--- src/rtl/regfile_scoreboard_if.sv ---
// Decoder/ALU-facing bus of regfile_scoreboard: write, pend, fill and read ports.
// The master modport drives requests and the slave modport (the register bank) drives read data and status.
interface regfile_scoreboard_if #(
  parameter int WIDTH  = 4,
  parameter int ADDR_W = 2
);
  logic              load_en;
  logic [ADDR_W-1:0] dest_sel;
  logic [WIDTH-1:0]  d;
  logic              pend_req;
  logic [ADDR_W-1:0] pend_sel;
  logic              fill_valid;
  logic [ADDR_W-1:0] fill_sel;
  logic [WIDTH-1:0]  fill_data;
  logic [ADDR_W-1:0] a_sel;
  logic [ADDR_W-1:0] b_sel;
  logic [WIDTH-1:0]  A;
  logic [WIDTH-1:0]  B;
  logic              a_busy;
  logic              b_busy;
  logic [ADDR_W:0]   busy_cnt;
  logic              fill_err;

  modport master (
    output load_en, dest_sel, d, pend_req, pend_sel,
    output fill_valid, fill_sel, fill_data, a_sel, b_sel,
    input  A, B, a_busy, b_busy, busy_cnt, fill_err
  );

  modport slave (
    input  load_en, dest_sel, d, pend_req, pend_sel,
    input  fill_valid, fill_sel, fill_data, a_sel, b_sel,
    output A, B, a_busy, b_busy, busy_cnt, fill_err
  );
endinterface

--- src/rtl/regfile_scoreboard.sv ---
// Register bank with two read ports and a per-register busy scoreboard for multi-cycle fills.
// Define REGFILE_BYPASS_EN to forward same-cycle writes and busy changes onto the read ports.
module regfile_scoreboard #(
  parameter int WIDTH  = 4,
  parameter int ADDR_W = 2
) (
  input  logic                 clk,
  input  logic                 rst,
  regfile_scoreboard_if.slave  bus
);
  localparam int NREGS = 1 << ADDR_W;

  logic [WIDTH-1:0] regs_q [NREGS];
  logic [WIDTH-1:0] regs_d [NREGS];
  logic [NREGS-1:0] busy_q;
  logic [NREGS-1:0] busy_d;
  logic [ADDR_W:0]  busy_cnt_q;
  logic [ADDR_W:0]  busy_cnt_d;
  logic             fill_err_q;
  logic             fill_err_d;
  logic             fill_hit;
  logic             load_fill_clash;

  function automatic logic [ADDR_W:0] popcount(input logic [NREGS-1:0] v);
    logic [ADDR_W:0] cnt;
    cnt = '0;
    for (int i = 0; i < NREGS; i++) begin
      cnt = cnt + {{ADDR_W{1'b0}}, v[i]};
    end
    return cnt;
  endfunction

  // Next state: load beats fill on data, pend beats both clears on busy.
  always_comb begin
    regs_d          = regs_q;
    busy_d          = busy_q;
    load_fill_clash = bus.load_en && (bus.dest_sel == bus.fill_sel);
    fill_hit        = bus.fill_valid && busy_q[bus.fill_sel];

    if (fill_hit) begin
      busy_d[bus.fill_sel] = 1'b0;
      if (!load_fill_clash) begin
        regs_d[bus.fill_sel] = bus.fill_data;
      end else begin
      end
    end else begin
    end

    if (bus.load_en) begin
      regs_d[bus.dest_sel] = bus.d;
      busy_d[bus.dest_sel] = 1'b0;
    end else begin
    end

    if (bus.pend_req) begin
      busy_d[bus.pend_sel] = 1'b1;
    end else begin
    end

    // A fill shadowed by a same-register load is dropped silently.
    fill_err_d = bus.fill_valid && !busy_q[bus.fill_sel] && !load_fill_clash;
    busy_cnt_d = popcount(busy_d);
  end

  // State registers with synchronous reset.
  always_ff @(posedge clk) begin
    if (rst) begin
      for (int i = 0; i < NREGS; i++) begin
        regs_q[i] <= '0;
      end
      busy_q     <= '0;
      busy_cnt_q <= '0;
      fill_err_q <= 1'b0;
    end else begin
      regs_q     <= regs_d;
      busy_q     <= busy_d;
      busy_cnt_q <= busy_cnt_d;
      fill_err_q <= fill_err_d;
    end
  end

`ifdef REGFILE_BYPASS_EN
  assign bus.A      = regs_d[bus.a_sel];
  assign bus.B      = regs_d[bus.b_sel];
  assign bus.a_busy = busy_d[bus.a_sel];
  assign bus.b_busy = busy_d[bus.b_sel];
`else
  assign bus.A      = regs_q[bus.a_sel];
  assign bus.B      = regs_q[bus.b_sel];
  assign bus.a_busy = busy_q[bus.a_sel];
  assign bus.b_busy = busy_q[bus.b_sel];
`endif
  assign bus.busy_cnt = busy_cnt_q;
  assign bus.fill_err = fill_err_q;
endmodule

--- src/flat_wrapper.sv ---
// flat-port wrapper written by rule: the top's interface ports become plain ports
module regfile_scoreboard_flat 
#(
  parameter int WIDTH  = 4,
  parameter int ADDR_W = 2
)
  (clk, rst, bus_load_en, bus_dest_sel, bus_d, bus_pend_req, bus_pend_sel, bus_fill_valid, bus_fill_sel, bus_fill_data, bus_a_sel, bus_b_sel, bus_A, bus_B, bus_a_busy, bus_b_busy, bus_busy_cnt, bus_fill_err);
  regfile_scoreboard_if #(.WIDTH(WIDTH), .ADDR_W(ADDR_W)) bus_i ();
  input  logic clk;
  input  logic rst;
  input wire logic [$bits(bus_i.load_en)-1:0] bus_load_en;
  input wire logic [$bits(bus_i.dest_sel)-1:0] bus_dest_sel;
  input wire logic [$bits(bus_i.d)-1:0] bus_d;
  input wire logic [$bits(bus_i.pend_req)-1:0] bus_pend_req;
  input wire logic [$bits(bus_i.pend_sel)-1:0] bus_pend_sel;
  input wire logic [$bits(bus_i.fill_valid)-1:0] bus_fill_valid;
  input wire logic [$bits(bus_i.fill_sel)-1:0] bus_fill_sel;
  input wire logic [$bits(bus_i.fill_data)-1:0] bus_fill_data;
  input wire logic [$bits(bus_i.a_sel)-1:0] bus_a_sel;
  input wire logic [$bits(bus_i.b_sel)-1:0] bus_b_sel;
  output wire logic [$bits(bus_i.A)-1:0] bus_A;
  output wire logic [$bits(bus_i.B)-1:0] bus_B;
  output wire logic [$bits(bus_i.a_busy)-1:0] bus_a_busy;
  output wire logic [$bits(bus_i.b_busy)-1:0] bus_b_busy;
  output wire logic [$bits(bus_i.busy_cnt)-1:0] bus_busy_cnt;
  output wire logic [$bits(bus_i.fill_err)-1:0] bus_fill_err;
  assign bus_i.load_en = bus_load_en;
  assign bus_i.dest_sel = bus_dest_sel;
  assign bus_i.d = bus_d;
  assign bus_i.pend_req = bus_pend_req;
  assign bus_i.pend_sel = bus_pend_sel;
  assign bus_i.fill_valid = bus_fill_valid;
  assign bus_i.fill_sel = bus_fill_sel;
  assign bus_i.fill_data = bus_fill_data;
  assign bus_i.a_sel = bus_a_sel;
  assign bus_i.b_sel = bus_b_sel;
  assign bus_A = bus_i.A;
  assign bus_B = bus_i.B;
  assign bus_a_busy = bus_i.a_busy;
  assign bus_b_busy = bus_i.b_busy;
  assign bus_busy_cnt = bus_i.busy_cnt;
  assign bus_fill_err = bus_i.fill_err;
  regfile_scoreboard #(.WIDTH(WIDTH), .ADDR_W(ADDR_W)) u_core (.clk(clk), .rst(rst), .bus(bus_i));
endmodule
--- config.mk ---
export PLATFORM = ihp-sg13g2
export DESIGN_NAME = regfile_scoreboard_flat
export DESIGN_NICKNAME = d
export VERILOG_FILES = /design/src/rtl/regfile_scoreboard_if.sv /design/src/rtl/regfile_scoreboard.sv /design/src/flat_wrapper.sv
export SDC_FILE = /design/constraint.sdc
export NUM_CORES = 1
export LEC_CHECK = 0
export ABC_AREA = 1
export BUFFER_PORTS_ARGS = -buffer_cell sg13g2_buf_2
export CELL_PAD_IN_SITES_DETAIL_PLACEMENT = 1
export CELL_PAD_IN_SITES_GLOBAL_PLACEMENT = 1
export CORE_MARGIN = 35
export CORE_UTILIZATION = 47
export CTS_BUF_LIST = sg13g2_buf_8
export CTS_CLUSTER_SIZE = 7
export DETAILED_ROUTE_END_ITERATION = 8
export GPL_TIMING_DRIVEN = 0
export HOLD_SLACK_MARGIN = 0.15
export PLACE_DENSITY_LB_ADDON = 0.1
export SETUP_SLACK_MARGIN = 0.3
export SLEW_MARGIN = 20
export SYNTH_ARGS = -nofsm -noshare
export SYNTH_HDL_FRONTEND = slang
export SYNTH_SLANG_ARGS = --single-unit
--- constraint.sdc ---
create_clock -name clk -period 2.4 [get_ports clk]
set_input_delay 0.12 -clock clk [delete_from_list [all_inputs] [get_ports clk]]
set_output_delay 0.12 -clock clk [all_outputs]
set_load 0.02 [all_outputs]
=== Yosys cells after proc, flatten, opt, wreduce, memory -nomap -nowiden ===
Cells that the tools add are included.

* $add $sub $neg: 3
* $lt $le $gt $ge: 14
* Eq/ne operators: 1
* Muxes and demuxes: 30
* Bitwise operators: 9
* Reduce and logical (&&, ||, !) cells: 11

{| class="wikitable"
|+ Operators with widths
! cell !! number
|-
| 16-bit two-way mux || 3
|-
| 4-bit two-way mux || 9
|-
| 16-bit bitwise mux || 2
|-
| 4-bit binary-select mux with 2-bit select || 2
|-
| 4-bit demux with 2-bit select || 2
|-
| 2-bit by 3-bit < comparator with 1-bit output, second input constant || 5
|-
| 3-bit >= comparator, second input constant || 4
|-
| 2-bit inverter with 3-bit output || 4
|-
| 1-bit logical AND || 9
|-
| 4-bit bitwise AND || 2
|-
| 4-bit inverter || 2
|-
| 3-bit by 1-bit adder with 3-bit output || 2
|-
| 1-bit binary-select mux with 2-bit select || 3
|-
| 1-bit demux with 2-bit select || 3
|-
| 2-bit by 1-bit >= comparator with 1-bit output, second input constant || 3
|-
| 3-bit by 1-bit < comparator with 1-bit output, second input constant || 2
|-
| 1-bit two-way mux || 6
|-
| 4-bit bitwise OR || 1
|-
| 1-bit by 1-bit adder with 2-bit output || 1
|-
| 2-bit equality test || 1
|-
| 1-bit zero test || 2
|}

* Register bits after elaboration: 24
* Input bits: 23
* Output and inout port bits: 14
* Word-level logic and storage cells: 75

=== Depth between registers and ports, before layout ===
Gate-level depths: netlist of the first run.

* Word-level depth: 14
* Mapped depth: 14

=== Worst setup path before layout of the first run ===
OpenSTA, ideal clock, no wires.

* Path type: reg2reg
* Start point: reg u_core.busy_q[1]
* End point: reg u_core.busy_cnt_q[0], in the netlist u_core.bus.busy_cnt[0]
* Library setup time: 0.119 ns
* Arrival: 0.888 ns
* Required time: 2.281 ns
* Path slack: 1.393 ns
* Stages on the path, launching flop included: 13
* Cell sequence: dfrbpq_1 > nand3_1 > nand2_1 > nor2_2 > nor2_2 > nand2b_2 > nand2_2 > nand2_2 > nand2_2 > nand3_1 > nand3_1 > nand2_1 > nor2_2

* Longest elaborated chain between the ends: 11
* Elaborated cells between the ends (all ways): 12
* Classes of those cells: add/sub (3); mux (5); bitwise (3); reduce/logical (1)

{| class="wikitable"
|+ Ends and longest elaborated chain
! element !! line !! source
|-
| from (decl) || regfile_scoreboard.sv:15 || <nowiki>logic [NREGS-1:0] busy_q;</nowiki>
|-
| from (signal assigned) || regfile_scoreboard.sv:76 || <nowiki>busy_q <= busy_d;</nowiki>
|-
| 1-bit binary-select mux with 2-bit select || regfile_scoreboard.sv:38 || <nowiki>fill_hit = bus.fill_valid && busy_q[bus.fill_sel];</nowiki>
|-
| 1-bit two-way mux (not written as such) || regfile_scoreboard.sv:38 ||
|-
| 1-bit logical AND || regfile_scoreboard.sv:38 ||
|-
| 4-bit two-way mux (*) || regfile_scoreboard.sv:40 || <nowiki>if (fill_hit) begin</nowiki>
|-
| 4-bit bitwise AND (no source line) || -- ||
|-
| 4-bit two-way mux (*) || regfile_scoreboard.sv:49 || <nowiki>if (bus.load_en) begin</nowiki>
|-
| 4-bit bitwise OR (no source line) || -- ||
|-
| 4-bit two-way mux (*) || regfile_scoreboard.sv:55 || <nowiki>if (bus.pend_req) begin</nowiki>
|-
| 1-bit by 1-bit adder with 2-bit output || regfile_scoreboard.sv:28 || <nowiki>cnt = cnt + {{ADDR_W{1'b0}}, v[i]};</nowiki>
|-
| 3-bit by 1-bit adder with 3-bit output || regfile_scoreboard.sv:28 ||
|-
| 3-bit by 1-bit adder with 3-bit output (*) || regfile_scoreboard.sv:28 ||
|-
| to (signal assigned) || regfile_scoreboard.sv:77 || <nowiki>busy_cnt_q <= busy_cnt_d;</nowiki>
|-
| to (decl) || regfile_scoreboard.sv:17 || <nowiki>logic [ADDR_W:0] busy_cnt_q;</nowiki>
|}

Every way passes the cells marked *; elsewhere a longest branch is shown, timed or not. The select of a mux whose other input is x is not followed.
A chain may end at the register's enable or synchronous reset.

=== Worst setup path in the final report of the first run ===
* Start point: reg u_core.busy_q[0]
* End point: reg u_core.busy_cnt_q[0], in the netlist u_core.bus.busy_cnt[0]

The elaborated chain is that of the path after synthesis.

==> impl_metrics.ini, run 1 <==
[synth]
synth_comb_area_leader = simple AND/OR/NAND/NOR gates
yosys.area.top_type = dfrbpq_1
synth-simple-area-share = 0.320
synth_mux_area_frac = 0
synthXorXnorAreaFrac = 0.00479
ys_types = 23
yosys_most_used_dff = dfrbpq_1
syn_area_per_cell_um2 = 12.9
synth.area.top_cells = dfrbpq_1 39%, a21oi_1 12%, nand2_1 11%
synth_compound_area_frac = 0.217
netlist.area_leader.share = 0.388
seq_area_frac_synth = 0.388
yosys_register_bits = 24
synthCells = 236
yosysWarnings = 1
syn_area_um2 = 3030

[floorplanning]
fp.dieW_um = 150
io_pins = 37
core_area_um2 = 6060
tap_cells = 0
die_area_um2 = 22600
row_count = 20
start_util = 0.501
die_y_um = 150

[status]
status = finished, final reports clean

[critical_path]
critPathBufInv = 1
cp_max_fo = 4
crit_top_cell = nand2_1
crit_path_top_delay_cell = dfrbpq_1
critPathLaunchType = flip-flop
critPathKind = reg -> reg
path_delay_family = simple AND/OR/NAND/NOR gates
end_kind = flip-flop
crit_chain = inv_1 -> nor3_1 -> nor2_1 -> nand2_1 -> nand3_1 -> nand2_1 -> nand2_1 -> nand2_2 -> nand3_1 -> nand3_1 -> nand2_1 -> nor2_2
critical_path.max_stage_delay_ps = 230
arrival_ps = 1260
critPathRequiredTime_ps = 2430

[min_path]
min_path_type = in -> reg

[placed_design]
hpwl_um = 6940
io_buffers = 36
gp_congestion = 0.497
place_ws_ps = 1130
dp.cells = 301

[routing]
drc_errors = 0
num_vias = 1762
wl_metal4_um = 154
wl_per_cell_um = 26.2
vias_per_cell = 5.74
wirelength_um = 8050
dr.first_iter.drc_count = 116
wl_metal3_um = 3680
routedLengthmetal2_um = 4220
ant_nets = 0
drt-pass1-iter-count = 4

[timing]
finalHoldViolCount = 0
finClkSkew_ps = 2.55
max_freq_mhz = 808
drv_fanout = 0
tightest_slew_ps = 370
min_period_ps = 1240
slew_headroom = 0.853
slew_violations = 0
finalSetupViolations = 0
period_share = 0.516
fin_ws_ps = 1160
worst_hold_slack_ps = 212
finalSetupTns_ps = 0
rsz0062_at_grt = no

[clock_network]
clkTransAtPathRegs_ps = 30
postCtsSetupRepairBufs = 0
cts_resized = 0
numCtsBuffers = 5
root_buffer = buf_8
clk_path_buf_depth = 2
numClockSinks = 24
insertion_delay_ps = 140
hold_buffers = 1
cts_max_level = 2
cts_tree = done

[power]
ir_drop_mv = 6.04
p_per_area_nw_per_um2 = 258
leakage_nw = 128

[cells_and_area]
instances_no_fill = 307
final_common_cell = nand2_1
fill_cells = 466
area.growth.synth_to_final_pct = 22.1
num_antenna_cells = 0
nets = 332
drive_gt1_frac = 0.218
mostFrequentLayoutCells = 44 x nand2_1, 39 x a21oi_1, 36 x buf_2

[grt]
grt_pass1_wl_um = 12600
use_metal3 = 0.0791
use_metal4 = 0
metal2_usage = 0.121
grt_start_max_net_pins = 9
grt_overflow = 0
grt_pass1_vias = 1910
antenna_found_initial = 0
busiest_layer = Metal2
track_usage = 0.0490

[run]
cap_violations = 0
==> synthesized netlist by cell type, types with 3 or more instances <==
cell and n:
buf_1 4, nand2_1 44, a21oi_1 39, nor2b_1 6
nand2_2 9, nor2_1 12, nand3_1 12, nor2_2 4
dfrbpq_1 24, inv_1 26, a22oi_1 24, nor3_2 5
nor3_1 3, nand2b_1 11
==> where the power goes <==
part	internal (mW)	switching (mW)
Clock	0.154	0.0951
Combinational	0.0493	0.0849
Sequential	0.564	0.00883
Total	0.767	0.189
==> metrics by stage <==
step	instance area (µm²)	power, mW	utilization
final	3710	0.956	0.611
after CTS	3710	0.961	0.611
after global placement	3530	0.703	0.582
after detailed placement	3570	0.710	0.589
after global routing	3710	0.991	0.611
after floorplan	3200	0.651	-
==> worst min-delay path, stage by stage <==
cell,delay (ps)
buf_2,70
nand3_1,60
a21oi_1,70
==> path summary, 6_finish.rpt <==
check,from,end,slack [ps],depth (start not counted)
worst max register to register,u_core.busy_q[0],u_core.bus.busy_cnt[0],1160,12
worst max-delay path,u_core.busy_q[0],u_core.bus.busy_cnt[0],1160,12
worst min register to register,u_core.regs_q[8],u_core.regs_q[8],320,2
worst min-delay path,bus_pend_sel[1],u_core.busy_q[2],210,3
==> logic make-up after synthesis <==
| kind of cell | Yosys count |
|---|---|
| other | 1 |
| AND/OR/NAND/NOR | 110 |
| XOR/XNOR | 1 |
| flip-flops | 24 |
| buffers and inverters | 34 |
| AO/OA/AOI/OAI | 66 |
==> registers in the layout, indices dropped and copies added, names as in the netlist <==
signal / cells
u_core.regs_q: 16
u_core.busy_q: 4
u_core.bus.busy_cnt: 3
u_core.bus.fill_err: 1
==> layer usage <==
metal / part of all wire / vias up
Metal2: 0.52 / 793
Metal4: 0.019 / 0
Metal1: - / 938
Metal5: 0 / -
Metal3: 0.46 / 31
==> cell type report <==
type / count / area, µm² / area share
multi-input combinational: 177 / 1640 / 0.444
buffer: 4 / 29.0 / 0.00784
tie: 24 / 174 / 0.0470
clock buffer: 5 / 118 / 0.0318
inverter: 30 / 178 / 0.0480
timing repair buffer: 43 / 386 / 0.104
sequential: 24 / 1180 / 0.317
(Power assumes the default switching activity.)
==> run 2, diff against run 1 <==
- CORE_UTILIZATION: 47 -> 43
- clock period: 2.4 -> 1.3 ns (I/O delays scaled with it)
==> impl_metrics.ini, run 2 (synthesized netlist as in run 1, its figures left out) <==
[cells_and_area]
largest_reg_flops = 16
final_common_cell = buf_2
final_area_um2 = 3890
num_antenna_cells = 0
nets = 344
top_register = u_core.regs_q
drive_gt1_frac = 0.289
area.growth.synth_to_final_pct = 28.3
mostFrequentLayoutCells = 37 x buf_2, 36 x a21oi_1, 36 x nand2_1

[timing]
max_freq_mhz = 859
drv_fanout = 0
rsz0062_at_grt = yes
finClkSkew_ps = 2.03
slew_headroom = 0.850
min_period_ps = 1160
tightest_slew_ps = 376
period_share = 0.896
finalSetupTns_ps = 0
slew_violations = 0
finalHoldViolCount = 0
finalSetupViolations = 0

[critical_path]
critPathRequiredTime_ps = 1330
cp_max_fo = 3
critPathKind = reg -> reg
crit_chain = nand3_1 -> nand2_1 -> nor2_2 -> nor2_2 -> nand2_2 -> a21oi_2 -> nand3_1 -> nand3_1 -> nand2_1 -> nor2_2
end_kind = flip-flop
critical_path.max_stage_delay_ps = 190
crit_path_top_delay_cell = dfrbpq_2
critPathLaunchType = flip-flop
arrival_ps = 1190

[grt]
grt_start_max_net_pins = 9
grt_pass1_vias = 1900
grt_pass1_wl_um = 12200
antenna_found_initial = 0
grt_overflow = 0
track_usage = 0.0451

[routing]
wl_per_cell_um = 25.9
vias_per_cell = 5.75
drt-pass1-iter-count = 4
drc_errors = 0
dr.first_iter.drc_count = 145
ant_nets = 0
wirelength_um = 8320
num_vias = 1851

[placed_design]
hpwl_um = 6790
gp_congestion = 0.488
io_buffers = 36
place_area_um2 = 3570

[floorplanning]
start_util = 0.458
core_area_um2 = 6630
fp.dieW_um = 154
die_area_um2 = 23700
row_count = 21
io_pins = 37
die_y_um = 154
tap_cells = 0

[clock_network]
clk_path_buf_depth = 2
numCtsBuffers = 5
numClockSinks = 24
cts_tree = done
insertion_delay_ps = 140
cts_max_level = 2
clkTransAtPathRegs_ps = 30
root_buffer = buf_8

[power]
p_per_area_nw_per_um2 = 463
ir_drop_mv = 5.03
leakage_nw = 152

[min_path]
min_path_type = in -> reg

[status]
status = finished, final reports clean

[run]
cap_violations = 0
-- run 2: cell types whose count changed in the layout (fill, tap and decap cells not counted), sizes merged --
cell,delta
buf,+12
inv,+3
-- run 2: power by group --
group          switching (mW)  internal [mW]
combinational           0.163          0.100
sequential             0.0154           1.04
clock                   0.190          0.291
total                   0.369           1.43
-- run 2: path summary, 6_finish.rpt --
kind / startpoint / endpoint / slack, ps / cells past startpoint
worst max-delay path: u_core.busy_q[1] / u_core.bus.busy_cnt[0] / 140 / 10
worst min-delay path: bus_fill_data[1] / u_core.regs_q[13] / 170 / 3
worst max register to register: u_core.busy_q[1] / u_core.bus.busy_cnt[0] / 140 / 10
worst min register to register: u_core.regs_q[1] / u_core.regs_q[1] / 320 / 2
-- run 2: through the flow --
stage,util,cells,hold WS [ps],power (mW),setup WS [ps]
floorplan,-,259,118,1.20,296
global placement,0.532,295,215,1.30,123
detailed placement,0.539,301,228,1.31,90.1
CTS,0.573,315,159,1.81,145
global route,0.587,322,168,1.87,13.9
finish,0.587,322,168,1.80,136
-- run 2: routing by layer --
metal	routed length (µm)	global-route usage	vias up
Metal1	-	-	965
Metal2	4350	0.107	856
Metal3	3820	0.0762	30
Metal4	152	0	0
Metal5	0	0	-
-- run 2: timing repair --
item                                    4_1_cts  5_1_grt
endpoints found under the hold margin         1        0
hold buffers                                  1        0
setup buffers                                 5        7
endpoints found under the setup margin       19       20
pin swaps                                    10       16
resized for setup                            15        9
-- run 2: layout make-up --
class                           count  area (µm²)
Sequential cell                    24        1180
Inverter                           30         191
Multi-Input combinational cell    177        1700
Clock inverter                      3        16.3
Buffer                              4        29.0
Tie cell                           24         174
Timing Repair Buffer               55         483
Fill cell                         517        2740
Clock buffer                        5         118
-- run 2: worst max-delay path: cells and delay by family, from the launching register on --
| kind | cells | cell delay [ps] |
|---|---|---|
| AOI/OAI and AO/OA | 1 | 120 |
| DFF | 1 | 190 |
| and+or+nand+nor | 9 | 740 |
==> run 3, diff against run 2 <==
- CELL_PAD_IN_SITES_DETAIL_PLACEMENT: 1 -> default
- CELL_PAD_IN_SITES_GLOBAL_PLACEMENT: 1 -> default
- CORE_UTILIZATION: 43 -> 55
- PLACE_DENSITY: default -> 0.8
- PLACE_DENSITY_LB_ADDON: 0.1 -> default
==> impl_metrics.ini, run 3 (synthesized netlist as in run 1, its figures left out) <==
[critical_path]
r2r_cells = 10
end_kind = flip-flop
critPathLaunchType = flip-flop
r2r_start = u_core.busy_q[1]
critPathKind = reg -> reg
critPathRequiredTime_ps = 1320
cp_max_fo = 3
r2r_end = u_core.bus.busy_cnt[1]
arrival_ps = 1160
rrSetupSlack_ps = 160

[floorplanning]
fp.dieW_um = 144
tap_cells = 0
row_count = 18
die_y_um = 144
core_area_um2 = 5030
start_util = 0.603
io_pins = 37
die_area_um2 = 20800

[power]
leakage_nw = 89.1
p_per_area_nw_per_um2 = 459
ir_drop_mv = 6.97

[routing]
highest_layer = Metal4
wl_per_cell_um = 23.6
wl_metal4_um = 194
drt-pass1-iter-count = 4
dr.first_iter.drc_count = 82
routedLengthmetal2_um = 3960
vias_per_cell = 5.59
drc_errors = 0
num_vias = 1807
wirelength_um = 7610
wl_metal3_um = 3460
ant_nets = 0

[placed_design]
hpwl_um = 6150
io_buffers = 36
place_area_um2 = 3570
gp_congestion = 0.511

[clock_network]
numCtsBuffers = 5
clkTransAtPathRegs_ps = 30
root_buffer = buf_8
clk_path_buf_depth = 2
insertion_delay_ps = 140
numClockSinks = 24
cts_tree = done
cts_max_level = 2

[cells_and_area]
largest_reg_flops = 16
num_antenna_cells = 0
drive_gt1_frac = 0.300
nets = 345
top_register = u_core.regs_q
mostFrequentLayoutCells = 38 x buf_2, 36 x a21oi_1, 34 x nand2_1
area.growth.synth_to_final_pct = 29.1
final_area_um2 = 3920
final_common_cell = buf_2

[min_path]
hp-start = bus_fill_data[1]
min_path_type = in -> reg
worstHoldEndpoint = u_core.regs_q[13]
min_path_cells = 3

[timing]
worst_hold_slack_ps = 165
finalSetupViolations = 0
rsz0062_at_grt = yes
max_freq_mhz = 880
slew_violations = 0
min_period_ps = 1140
tightest_slew_ps = 380
drv_fanout = 0
finalSetupTns_ps = 0
finalHoldViolCount = 0
finClkSkew_ps = 1.93
slew_headroom = 0.849
period_share = 0.874

[grt]
track_usage = 0.0485
grt_overflow = 0
grt_start_max_net_pins = 9
grt_pass1_wl_um = 11700
antenna_found_initial = 0
grt_pass1_vias = 1824

[run]
cap_violations = 0

[status]
status = finished, final reports clean
run 3: changes by cell type in the layout (fill, tap and decap cells not counted), sizes merged:
| cell | delta |
|---|---|
| buf | +1 |
run 3: worst max path at each step:
stage	from	to	slack [ps]
6_report	u_core.busy_q[1]	u_core.bus.busy_cnt[1]	160
5_1_grt	u_core.busy_q[1]	u_core.bus.busy_cnt[2]	60
4_1_cts	u_core.busy_q[1]	u_core.bus.busy_cnt[1]	190
3_5_place_dp	u_core.busy_q[0]	u_core.bus.busy_cnt[0]	100
3_3_place_gp	bus_fill_sel[1]	u_core.bus.busy_cnt[1]	140
2_1_floorplan	u_core.busy_q[1]	u_core.bus.busy_cnt[0]	300
run 3: critical path, stage by stage (launching register included):
cell and delay (ps):
dfrbpq_2 180, nand3_1 50, nand2_1 70, nor2_2 110, nor2_2 70, nand2b_1 80
nand3_1 130, nand2_2 70, nand4_1 150, nand2_1 60, a21oi_1 30
run 3: power breakdown:
part | total (mW) | switching [mW] | internal (mW)
sequential | 1.06 | 0.0157 | 1.04
combinational | 0.262 | 0.161 | 0.100
clock | 0.479 | 0.188 | 0.291
total | 1.80 | 0.365 | 1.43
run 3: cell type report:
cell class / instances / area [µm²]
Multi-Input combinational cell: 177 / 1710
Sequential cell: 24 / 1180
Fill cell: 245 / 1110
Timing Repair Buffer: 56 / 484
Inverter: 30 / 196
Tie cell: 24 / 174
Clock buffer: 5 / 118
Buffer: 4 / 29.0
Clock inverter: 3 / 16.3
run 3: repair_timing:
item,CTS,global route
hold buffers,1,0
resized for setup,19,11
pin swaps,14,6
endpoints found under the hold margin,1,0
setup endpoints to repair,19,21
setup buffers,13,0
run 3: through the flow:
step / util / cells / power (mW) / worst slack (ps)
floorplan: - / 259 / 1.20 / 296
global placement: 0.702 / 295 / 1.30 / 137
detailed placement: 0.710 / 301 / 1.30 / 99.1
CTS: 0.770 / 323 / 1.79 / 192
global route: 0.778 / 323 / 1.86 / 62.6
finish: 0.778 / 323 / 1.80 / 164
run 3: layer usage:
metal | up-vias | GRT usage
Metal1 | 967 | -
Metal4 | 0 | 0
Metal5 | - | 0
Metal2 | 802 | 0.117
Metal3 | 38 | 0.0804
